`src/rtl/matrix_scan_if.sv`:
```
// Game-state inputs and matrix pin outputs of the LED-matrix scan driver.
// Pure wiring bundle, no storage; the scan driver samples inputs once per row slot.
// No handshake: inputs are levels, outputs are registered pin drives.
interface matrix_scan_if;
    logic [63:0] wall_map;   // bit r*8+c set = wall at row r, column c
    logic [2:0]  pos_row;
    logic [2:0]  pos_col;
    logic [2:0]  goal_row;
    logic [2:0]  goal_col;
    logic        arrived;    // level, high while the player sits on the goal
    logic [7:0]  row;        // active-low row select
    logic [7:0]  g_col;      // active-high green column drive
    logic [7:0]  r_col;      // active-high red column drive

    // Game side: owns the board state, observes the pins.
    modport master (
        output wall_map, pos_row, pos_col, goal_row, goal_col, arrived,
        input  row, g_col, r_col
    );

    // Scan driver side: samples the board state, drives the pins.
    modport slave (
        input  wall_map, pos_row, pos_col, goal_row, goal_col, arrived,
        output row, g_col, r_col
    );
endinterface

```
`src/rtl/matrix_scan.sv`:
```
// Time-multiplexes the maze (walls red, player green, goal amber, arrival blink) onto an 8x8 bicolour matrix.
// Latency: inputs sampled once per TICK_DIV-cycle slot; a change shows when its row is next scanned (<= 8*TICK_DIV cycles).
// No backpressure: free-running scan, inputs are levels and all outputs are registers.
module matrix_scan #(
    parameter int TICK_DIV    = 50000,  // clk cycles per row slot, >= 2
    parameter int BLINK_TICKS = 250     // row slots per blink half-period, >= 1
) (
    input  logic        clk,
    input  logic        rst,            // asynchronous, active-low
    matrix_scan_if.slave scan
);

    localparam int DW = $clog2(TICK_DIV);
    localparam int BW = (BLINK_TICKS > 1) ? $clog2(BLINK_TICKS) : 1;
    localparam logic [DW-1:0] DIV_LAST   = DW'(TICK_DIV - 1);
    localparam logic [BW-1:0] BLINK_LAST = BW'(BLINK_TICKS - 1);

    logic [DW-1:0] div_cnt_q,   div_cnt_d;
    logic [2:0]    ridx_q,      ridx_d;
    logic [BW-1:0] blink_cnt_q, blink_cnt_d;
    logic          phase_q,     phase_d;
    logic [7:0]    row_q,       row_d;
    logic [7:0]    g_col_q,     g_col_d;
    logic [7:0]    r_col_q,     r_col_d;

    logic          tick;
    logic [7:0]    wall_row;
    logic [7:0]    goal_bit;
    logic [7:0]    pos_bit;

    assign tick     = (div_cnt_q == DIV_LAST);
    assign wall_row = scan.wall_map[{ridx_q, 3'b000} +: 8];
    assign goal_bit = 8'b1 << scan.goal_col;
    assign pos_bit  = 8'b1 << scan.pos_col;

    // Next-state: prescaler always runs; row, colours and blink state only move on tick.
    always_comb begin
        div_cnt_d   = tick ? '0 : div_cnt_q + 1'b1;
        ridx_d      = ridx_q;
        blink_cnt_d = blink_cnt_q;
        phase_d     = phase_q;
        row_d       = row_q;
        g_col_d     = g_col_q;
        r_col_d     = r_col_q;

        if (tick) begin
            ridx_d = ridx_q + 3'd1;  // 3-bit wrap 7 -> 0
            row_d  = ~(8'b1 << ridx_q);

            if (scan.arrived) begin
                // Whole board flashes green; the load uses the phase held
                // before this tick, so a fresh arrival always starts lit.
                g_col_d = phase_q ? 8'h00 : 8'hFF;
                r_col_d = 8'h00;
                if (blink_cnt_q == BLINK_LAST) begin
                    blink_cnt_d = '0;
                    phase_d     = ~phase_q;
                end else begin
                    blink_cnt_d = blink_cnt_q + 1'b1;
                end
            end else begin
                blink_cnt_d = '0;
                phase_d     = 1'b0;
                r_col_d     = wall_row;
                g_col_d     = 8'h00;
                if (scan.goal_row == ridx_q) begin
                    r_col_d = r_col_d | goal_bit;
                    g_col_d = g_col_d | goal_bit;
                end
                // Player is applied last so it wins over both wall and goal.
                if (scan.pos_row == ridx_q) begin
                    g_col_d = g_col_d | pos_bit;
                    r_col_d = r_col_d & ~pos_bit;
                end
            end
        end
    end

    // State and output registers; reset blanks the board immediately and restarts at row 0.
    always_ff @(posedge clk or negedge rst) begin
        if (!rst) begin
            div_cnt_q   <= '0;
            ridx_q      <= 3'd0;
            blink_cnt_q <= '0;
            phase_q     <= 1'b0;
            row_q       <= 8'hFF;
            g_col_q     <= 8'h00;
            r_col_q     <= 8'h00;
        end else begin
            div_cnt_q   <= div_cnt_d;
            ridx_q      <= ridx_d;
            blink_cnt_q <= blink_cnt_d;
            phase_q     <= phase_d;
            row_q       <= row_d;
            g_col_q     <= g_col_d;
            r_col_q     <= r_col_d;
        end
    end

    assign scan.row   = row_q;
    assign scan.g_col = g_col_q;
    assign scan.r_col = r_col_q;

endmodule
```
`src/flat_wrapper.sv`:
```
// flat-port wrapper written by rule: the top's interface ports become plain ports
module matrix_scan_flat 
#(
    parameter int TICK_DIV    = 50000,                                  
    parameter int BLINK_TICKS = 250                                             
)
  (clk, rst, scan_wall_map, scan_pos_row, scan_pos_col, scan_goal_row, scan_goal_col, scan_arrived, scan_row, scan_g_col, scan_r_col);
  matrix_scan_if scan_i ();
  input  logic clk;
  input  logic rst;
  input wire logic [$bits(scan_i.wall_map)-1:0] scan_wall_map;
  input wire logic [$bits(scan_i.pos_row)-1:0] scan_pos_row;
  input wire logic [$bits(scan_i.pos_col)-1:0] scan_pos_col;
  input wire logic [$bits(scan_i.goal_row)-1:0] scan_goal_row;
  input wire logic [$bits(scan_i.goal_col)-1:0] scan_goal_col;
  input wire logic [$bits(scan_i.arrived)-1:0] scan_arrived;
  output wire logic [$bits(scan_i.row)-1:0] scan_row;
  output wire logic [$bits(scan_i.g_col)-1:0] scan_g_col;
  output wire logic [$bits(scan_i.r_col)-1:0] scan_r_col;
  assign scan_i.wall_map = scan_wall_map;
  assign scan_i.pos_row = scan_pos_row;
  assign scan_i.pos_col = scan_pos_col;
  assign scan_i.goal_row = scan_goal_row;
  assign scan_i.goal_col = scan_goal_col;
  assign scan_i.arrived = scan_arrived;
  assign scan_row = scan_i.row;
  assign scan_g_col = scan_i.g_col;
  assign scan_r_col = scan_i.r_col;
  matrix_scan #(.TICK_DIV(TICK_DIV), .BLINK_TICKS(BLINK_TICKS)) u_core (.clk(clk), .rst(rst), .scan(scan_i));
endmodule
```
`config.mk`:
```
export PLATFORM = asap7
export DESIGN_NAME = matrix_scan_flat
export DESIGN_NICKNAME = d
export VERILOG_FILES = /design/src/rtl/matrix_scan_if.sv /design/src/rtl/matrix_scan.sv /design/src/flat_wrapper.sv
export SDC_FILE = /design/constraint.sdc
export NUM_CORES = 1
export LEC_CHECK = 0
export ABC_AREA = 1
export BUFFER_PORTS_ARGS = -buffer_cell BUFx2_ASAP7_75t_R
export CORE_AREA = 1 1 12.8 13
export CORNER = BC
export DETAILED_ROUTE_END_ITERATION = 16
export DIE_AREA = 0 0 13.8 14
export PLACE_DENSITY = 0.68
export SYNTH_ARGS = -nofsm -noshare
export SYNTH_HDL_FRONTEND = slang
export SYNTH_SLANG_ARGS = --single-unit
```
`constraint.sdc`:
```
# times in ps, capacitances in fF
create_clock -name clk -period 240 [get_ports clk]
set_input_delay 24 -clock clk [delete_from_list [all_inputs] [get_ports clk]]
set_output_delay 24 -clock clk [all_outputs]
set_load 5 [all_outputs]
```
## Word-level counts from Yosys, hierarchy flattened

Index checks and enable logic that the tools add are counted.

- Word-level logic and storage cells: 42
- Bits in registers: 52

- Multiplexer cells: 16
- Shift-type cells: 4
- Reductions and logical operators: 1
- Bitwise logic cells: 6
- Add/sub/neg operators: 3
- Equality and inequality tests: 5

Operators by type and width:

| cell | count |
|---|---|
| 2-to-1 mux 8 bit | 13 |
| indexed part select 64 x 7 -> 8 bit | 1 |
| << shifter 1 x 3 -> 8 bit, first input constant | 3 |
| adder 16 x 1 -> 16 bit, second input constant | 1 |
| equality test 16 bit, second input constant | 1 |
| 2-to-1 mux 16 bit | 1 |
| inverter 8 bit | 2 |
| OR 8 bit | 2 |
| adder 8 x 1 -> 8 bit, second input constant | 1 |
| AND 8 bit | 1 |
| equality test 8 bit, second input constant | 1 |
| equality test 3 bit | 2 |
| adder 3 x 1 -> 3 bit, second input constant | 1 |
| 2-to-1 mux 1 bit | 2 |
| != test 2 x 1 -> 1 bit, second input constant | 1 |
| AND reduction 2 bit | 1 |
| inverter 1 bit | 1 |

## Depth between registers and ports, before layout

Gate-level depths: netlist (run 1).

- Depth after elaboration: 8
- Mapped depth: 9

## Least setup slack after synthesis (run 1)

No wires, ideal clock.

- Path type: flip-flop to flip-flop
- Start point: reg u_core.div_cnt_q[0]
- End point: reg u_core.div_cnt_q[9]
- Required time: 225.2 ps
- Period minus slack after synthesis: 209.5 ps
- Stages on the path, launching flop included: 7
- Library setup time: 14.8 ps
- Setup slack: 30.5 ps
- Arrival time: 194.8 ps
- Buffers on the path: 1
- Cells stage by stage: DFFASRHQNx1 > NOR2x2 > NAND2x2 > NOR3x2 > NAND2x2 > BUFx6f > AND3x2

- Longest elaborated chain between the ends: 2
- Elaborated cells on any way between the ends: 3
- Those cells by class: 1 x add/sub; 1 x eq/ne; 1 x mux

RTL lines:

| element | line | text |
|---|---|---|
| from (decl) | matrix_scan.sv:18 | `logic [DW-1:0] div_cnt_q, div_cnt_d;` |
| from (signal assigned) | matrix_scan.sv:90 | `div_cnt_q <= div_cnt_d;` |
| adder 16 x 1 -> 16 bit / equality test 16 bit (equally long branches) | matrix_scan.sv:38, matrix_scan.sv:31 |  |
| 2-to-1 mux 16 bit * | matrix_scan.sv:38 | `div_cnt_d = tick ? '0 : div_cnt_q + 1'b1;` |
| via u_core.div_cnt_d[9] | matrix_scan.sv:18 |  |

The timed path passes the listed nets; every way through them passes the cells marked *.
A chain may end at the register's enable or synchronous reset.

## Worst setup path after layout (run 1)

- Start point: reg u_core.ridx_q[0]
- End point: reg u_core.g_col_q[6] (netlist: u_core.scan.g_col[6])

- Longest elaborated chain between the ends: 7
- Elaborated cells on any way between the ends: 8
- Those cells by class: 2 x eq/ne; 5 x mux; 1 x bitwise

RTL lines:

| element | line | text |
|---|---|---|
| from (decl) | matrix_scan.sv:19 | `logic [2:0] ridx_q, ridx_d;` |
| from (signal assigned) | matrix_scan.sv:91 | `ridx_q <= ridx_d;` |
| equality test 3 bit | matrix_scan.sv:66 | `if (scan.goal_row == ridx_q) begin` |
| 2-to-1 mux 8 bit | matrix_scan.sv:66 |  |
| 2-to-1 mux 8 bit | matrix_scan.sv:50 | `if (scan.arrived) begin` |
| 2-to-1 mux 8 bit | matrix_scan.sv:46 | `if (tick) begin` |
| OR 8 bit | matrix_scan.sv:72 | `g_col_d = g_col_d \| pos_bit;` |
| 2-to-1 mux 8 bit * | matrix_scan.sv:71 | `if (scan.pos_row == ridx_q) begin` |
| 2-to-1 mux 8 bit * | matrix_scan.sv:50 |  |
| to (signal assigned) | matrix_scan.sv:95 | `g_col_q <= g_col_d;` |
| to (decl) | matrix_scan.sv:23 | `logic [7:0] g_col_q, g_col_d;` |

Every way passes the cells marked *; elsewhere a longest branch is shown, timed or not. The select of a mux whose other input is x is not followed.

==> results.cfg, run 1 <==
[worst_setup_path]
slowest_stage = DFFASRHQNx1
path_cells = XOR2x2 -> AND3x1 -> NAND3x1 -> INVx1 -> OAI21x1 -> NAND2x1
cp-start-kind = flip-flop
cp_data_required_time_ps = 271
r2r_slack_ps = 24
crit_arrival_ps = 246
max_stage_delay_ps = 70
worstSetupEndpointType = flip-flop
crit_fanout = 8
crit_type = reg2reg

[clock_network]
cts_buffers = 5
cts_hold_buf = 0
clk_latency_ps = 44
cts.clk_slew.worst_paths_ps = 21
cts_tree = done
clock-sinks = 52
ctsResizeCount = 0
htreeDepth = 2
cts_setup_buffers = 0
clockRootBuffer = BUFx4
cts_buffer_depth = 2

[logic_synthesis]
synthTopCellsByCount = INVx1, NAND2x1, OAI21x1
ys_seq_elements = 52
syn_area_per_cell_um2 = 0.125
async_flop_share_pct = 100
synth_flop_cell = DFFASRHQNx1
synth_warnings = 1
synth.largest_area_cell = DFFASRHQNx1
synthDistinctLibCells = 34
postSynthCellCount = 486
netlist.area_leader.share_pct = 32.3
yosysMostFrequentCell = INVx1
syn_area_um2 = 61.0
yosysSeqAreaShare_pct = 32.3
ys_top_cells_by_area = DFFASRHQNx1, OAI21x1, NAND2x1

[grt]
grt_pass1_wl_mm = 1.97
grt_overflow = 0
grt_max_degree = 39
grt_pass1_vias = 4459
grt_usage_pct = 7.71

[floorplanning]
initial_core_util_pct = 43.6
core_um2 = 140
io_pins = 103
rows = 44
die_x_um = 13.8
dieArea_um2 = 193
dieHeight_um = 14

[place]
gp_congestion = 0.553
dp_cells = 719
hpwlAfterDp_mm = 1.01
io_buffers = 102

[detailed_routing]
detail-route-antenna-nets = 0
vias_per_cell = 6.06
drcViolationCount = 0
wl_m2_um = 430
first_pass_iters = 3
m4_length_um = 84
drt-initial-drc-count = 113
num_vias = 4405
routedWlPerCell_um = 1.64
wl_mm = 1.20
m3_length_um = 602

[hold_path]
hp-class = in2async

[final_layout]
final_core_util_pct = 52.1
fin_nets = 717
finalNonFillerCells = 727
area_growth_pct = 19.4
fill_cells = 748
num_antenna_cells = 0
drive_above_1_share_pct = 26.0

[sta]
fin_skew_ps = 3.00
final_hold_viol_count = 0
finalCritPeriodShare_pct = 89.8
rsz0062_at_grt = no
tns_ps = 0
hold_slack_ps = 1.48
fin_crit_ps = 216
max_freq_mhz = 4640
setup_viol = 0
max_slew_margin_pct = 54.2
slew_violations = 0
worst_slew_pin_slew_ps = 147

[pwr]
powerDensity_mw_per_mm2 = 6780
ir_drop_mv = 2.69
leakage_uw = 0.0391

[run]
cap_violations = 0

[outcome]
status = finished, final reports clean
worst max-delay path: cells and delay by family, from the launching register on:
kind	cells	cell delay (ps)
simple gates	3	75
xor+xnor	1	34
flops	1	70
buf+inv	1	12
compound gates	1	9
through the flow:
step           area [um^2]  power [uW]  worst slack [ps]
2_1_floorplan         63.2         276              30.5
3_3_place_gp          72.0         317              33.6
3_5_place_dp          72.0         318              28.8
4_1_cts               72.8         496              25.9
5_1_grt               72.8         510              19.0
6_report              72.8         494              24.5
per-layer routing:
metal,global-route usage (%),vias to the layer above,part of all wire (%)
M4,2.09,75,7.0
M3,16.5,202,50
M6,0,0,0
M1,-,1755,-
M7,0,-,0
M5,2.95,0,6.4
M2,16.0,2373,36
cell type report:
cell class	count	area, um^2	area share (%)
Multi-Input combinational cell	294	33.6	46.1
Clock inverter	1	0.0875	0.120
Inverter	119	5.25	7.21
Timing Repair Buffer	114	8.60	11.8
Clock buffer	7	0.758	1.04
Sequential cell	52	19.7	27.1
Tap cell	88	2.57	3.52
Tie cell	52	2.27	3.12
cell usage in the layout, fill, tap and decap left out, types with 2 or more instances in the layout:
cell         netlist  routed
AND2x2             8       8
AND3x1             2       2
AND4x1             2       2
AO21x1            10      10
AO21x2             3       3
AOI21x1           20      20
BUFx2              7     103
BUFx3              4      10
BUFx4              0       5
BUFx6f             5       2
DFFASRHQNx1       52      52
INVx1            118     118
INVx4              1       2
NAND2x1           71      71
NAND2x2            4       4
NAND3x1           13      13
NOR2x1            33      33
NOR3x1            12      12
OA21x2             4       4
OAI21x1           57      57
OAI22x1           25      25
OR4x1              4       4
TIEHIx1            1      52
XNOR2x2            3       3
XOR2x2            16      16
final timing paths:
| check | cells past startpoint | end | startpoint |
|---|---|---|---|
| worst max register to register | 6 | u_core.scan.g_col[6]$_DFFE_PN0P_ | u_core.ridx_q[0]$_DFFE_PN0P_ |
| worst max-delay path | 6 | u_core.scan.g_col[6]$_DFFE_PN0P_ | u_core.ridx_q[0]$_DFFE_PN0P_ |
| min in group clk | 3 | u_core.blink_cnt_q[0]$_DFFE_PN0P_ | scan_arrived |
| worst min-delay path | 1 | u_core.scan.r_col[6]$_DFFE_PN0P_ | rst |
| worst min register to register | 1 | u_core.scan.row[2]$_DFFE_PN1P_ | u_core.scan.row[2]$_DFFE_PN1P_ |
| max in group asynchronous | 2 | u_core.blink_cnt_q[7]$_DFFE_PN0P_ | rst |
state kept, by name, indices dropped and copies added, names as in the netlist:
| register | count |
|---|---|
| u_core.blink_cnt_q | 8 |
| u_core.div_cnt_q | 16 |
| u_core.phase_q | 1 |
| u_core.ridx_q | 3 |
| u_core.scan.g_col | 8 |
| u_core.scan.r_col | 8 |
| u_core.scan.row | 8 |
cells by family after synthesis:
kind of cell           synth area share [%]
AO/OA/AOI/OAI                          23.3
AND/OR/NAND/NOR                        26.4
other                                0.0717
flip-flops                             32.3
buffers and inverters                  12.6
XOR/XNOR                               5.28
power by group:
group | switching, uW | internal (uW)
logic | 55.0 | 38.9
registers | 0.513 | 216
clock network | 106 | 77.0
No activity file was read; power rests on OpenSTA's default activity.
==> run 2, diff against run 1 <==
- HOLD_SLACK_MARGIN: not set -> 5.0
==> run 2 against run 1 <==
Flip-flop and latch count is the same. Critical path type unchanged. Register-to-register slack is essentially flat. Clock skew shrank 0.082 ps. Worst hold slack gained 11 ps. Wire length is essentially flat. Non-clock buffer count grew 2. Setup slack gained 0.28 ps. Sequential share of layout area shrank 0.054 points. Count of clock-buffer cells in the layout is the same. Core utilization grew 0.10 points. Total power grew 0.23%. Global-route usage is essentially flat.
==> results.cfg, run 2 (synthesis gave the netlist of run 1 again) <==
[outcome]
status = finished, final reports clean

[detailed_routing]
drt-initial-drc-count = 109
detail-route-antenna-nets = 0
wl_mm = 1.20
drcViolationCount = 0
num_vias = 4417
first_pass_iters = 3
routedWlPerCell_um = 1.64
vias_per_cell = 6.06

[clock_network]
clk_latency_ps = 44
cts.clk_slew.worst_paths_ps = 21
cts_setup_buffers = 0
ctsResizeCount = 0
htreeDepth = 2
cts_buffers = 5
cts_tree = done
cts_buffer_depth = 2
clockRootBuffer = BUFx4
clock-sinks = 52

[final_layout]
drive_above_1_share_pct = 26.2
num_antenna_cells = 0
area_growth_pct = 19.7
max_flop_register = u_core.div_cnt_q
layout_common_cells = INVx1, BUFx2, NAND2x1, OAI21x1
largest_reg_flops = 16
fill_cells = 750
final_core_util_pct = 52.2
final_common_cell = INVx1
fin_nets = 719

[sta]
finalCritPeriodShare_pct = 89.7
worst_slew_pin_slew_ps = 144
slew_violations = 0
max_slew_margin_pct = 54.9
fin_skew_ps = 2.92
rsz0062_at_grt = no
setup_viol = 0
tns_ps = 0
final_hold_viol_count = 0
fin_crit_ps = 215
max_freq_mhz = 4650

[worst_setup_path]
cp-startpoint = u_core.ridx_q[0]$_DFFE_PN0P_
worstSetupEndpointType = flip-flop
cp_data_required_time_ps = 271
crit_type = reg2reg
regToRegStartpoint = u_core.ridx_q[0]$_DFFE_PN0P_
cp-start-kind = flip-flop
r2r-end = u_core.scan.g_col[6]$_DFFE_PN0P_
crit_fanout = 8
r2r_slack_ps = 25
rr_worst_depth = 6
crit_arrival_ps = 246

[hold_path]
hp-class = in2async

[floorplanning]
initial_core_util_pct = 43.6
die_x_um = 13.8
rows = 44
core_um2 = 140
dieHeight_um = 14
io_pins = 103
dieArea_um2 = 193

[grt]
grt_overflow = 0
grt_max_degree = 39
grt_pass1_vias = 4468
grt_usage_pct = 7.72
grt_pass1_wl_mm = 1.97

[run]
cap_violations = 0

[pwr]
ir_drop_mv = 2.69
total_power_uw = 495
powerDensity_mw_per_mm2 = 6780
leakage_uw = 0.0392

[place]
gp_congestion = 0.553
hpwlAfterDp_mm = 1.01
io_buffers = 102
run 2: power by group:
part           internal [uW]  switching, uW
registers                216          0.515
clock network           77.1            107
logic                   39.5           55.2
total                    333            162
run 2: per-layer routing:
layer  wire, um  vias up  global-route usage, %
M7            0        -                      0
M6            0        0                      0
M5           77        0                   2.95
M4           82       75                   2.07
M3          603      194                   16.5
M2          432     2389                   16.0
M1            -     1759                      -
run 2: worst max-delay path: stages, from the launching register on:
cell and delay (ps):
DFFASRHQNx1 70, XOR2x2 34, AND3x1 49, NAND3x1 17
INVx1 12, OAI21x1 9, NAND2x1 9
run 2: cell type report:
class	instances	area [um^2]	area share, %
multi-input cells	294	33.6	46.0
flip-flops and latches	52	19.7	27.0
repair buffers	116	8.75	12.0
inverters	119	5.25	7.19
well taps	88	2.57	3.52
tie cells	52	2.27	3.12
clock buffers	7	0.758	1.04
clock inverters	1	0.0875	0.120
run 2: how the worst max path moves through the flow:
stage | cells after the start | endpoint
after CTS | 6 | u_core.scan.g_col[6]$_DFFE_PN0P_
after floorplan | 6 | u_core.div_cnt_q[9]$_DFF_PN0_
final | 6 | u_core.scan.g_col[6]$_DFFE_PN0P_
after global placement | 6 | u_core.scan.g_col[1]$_DFFE_PN0P_
after global routing | 7 | u_core.scan.row[3]$_DFFE_PN1P_
after detailed placement | 6 | u_core.scan.g_col[6]$_DFFE_PN0P_
run 2: stage by stage:
stage          instance area [um^2]  setup slack (ps)  instances  hold slack [ps]
6_report                       73.0              24.7        729             12.1
3_3_place_gp                   72.0              33.6        719             38.3
5_1_grt                        73.0              19.0        729             12.1
3_5_place_dp                   72.0              28.8        719             38.6
4_1_cts                        73.0              25.9        729             12.5
2_1_floorplan                  63.2              30.5        537            -1.79
run 2: what timing repair did:
item / in CTS / in global routing
hold buffers: 2 / 0
endpoints found under the setup margin: 0 / 0
hold endpoints to repair: 6 / 0
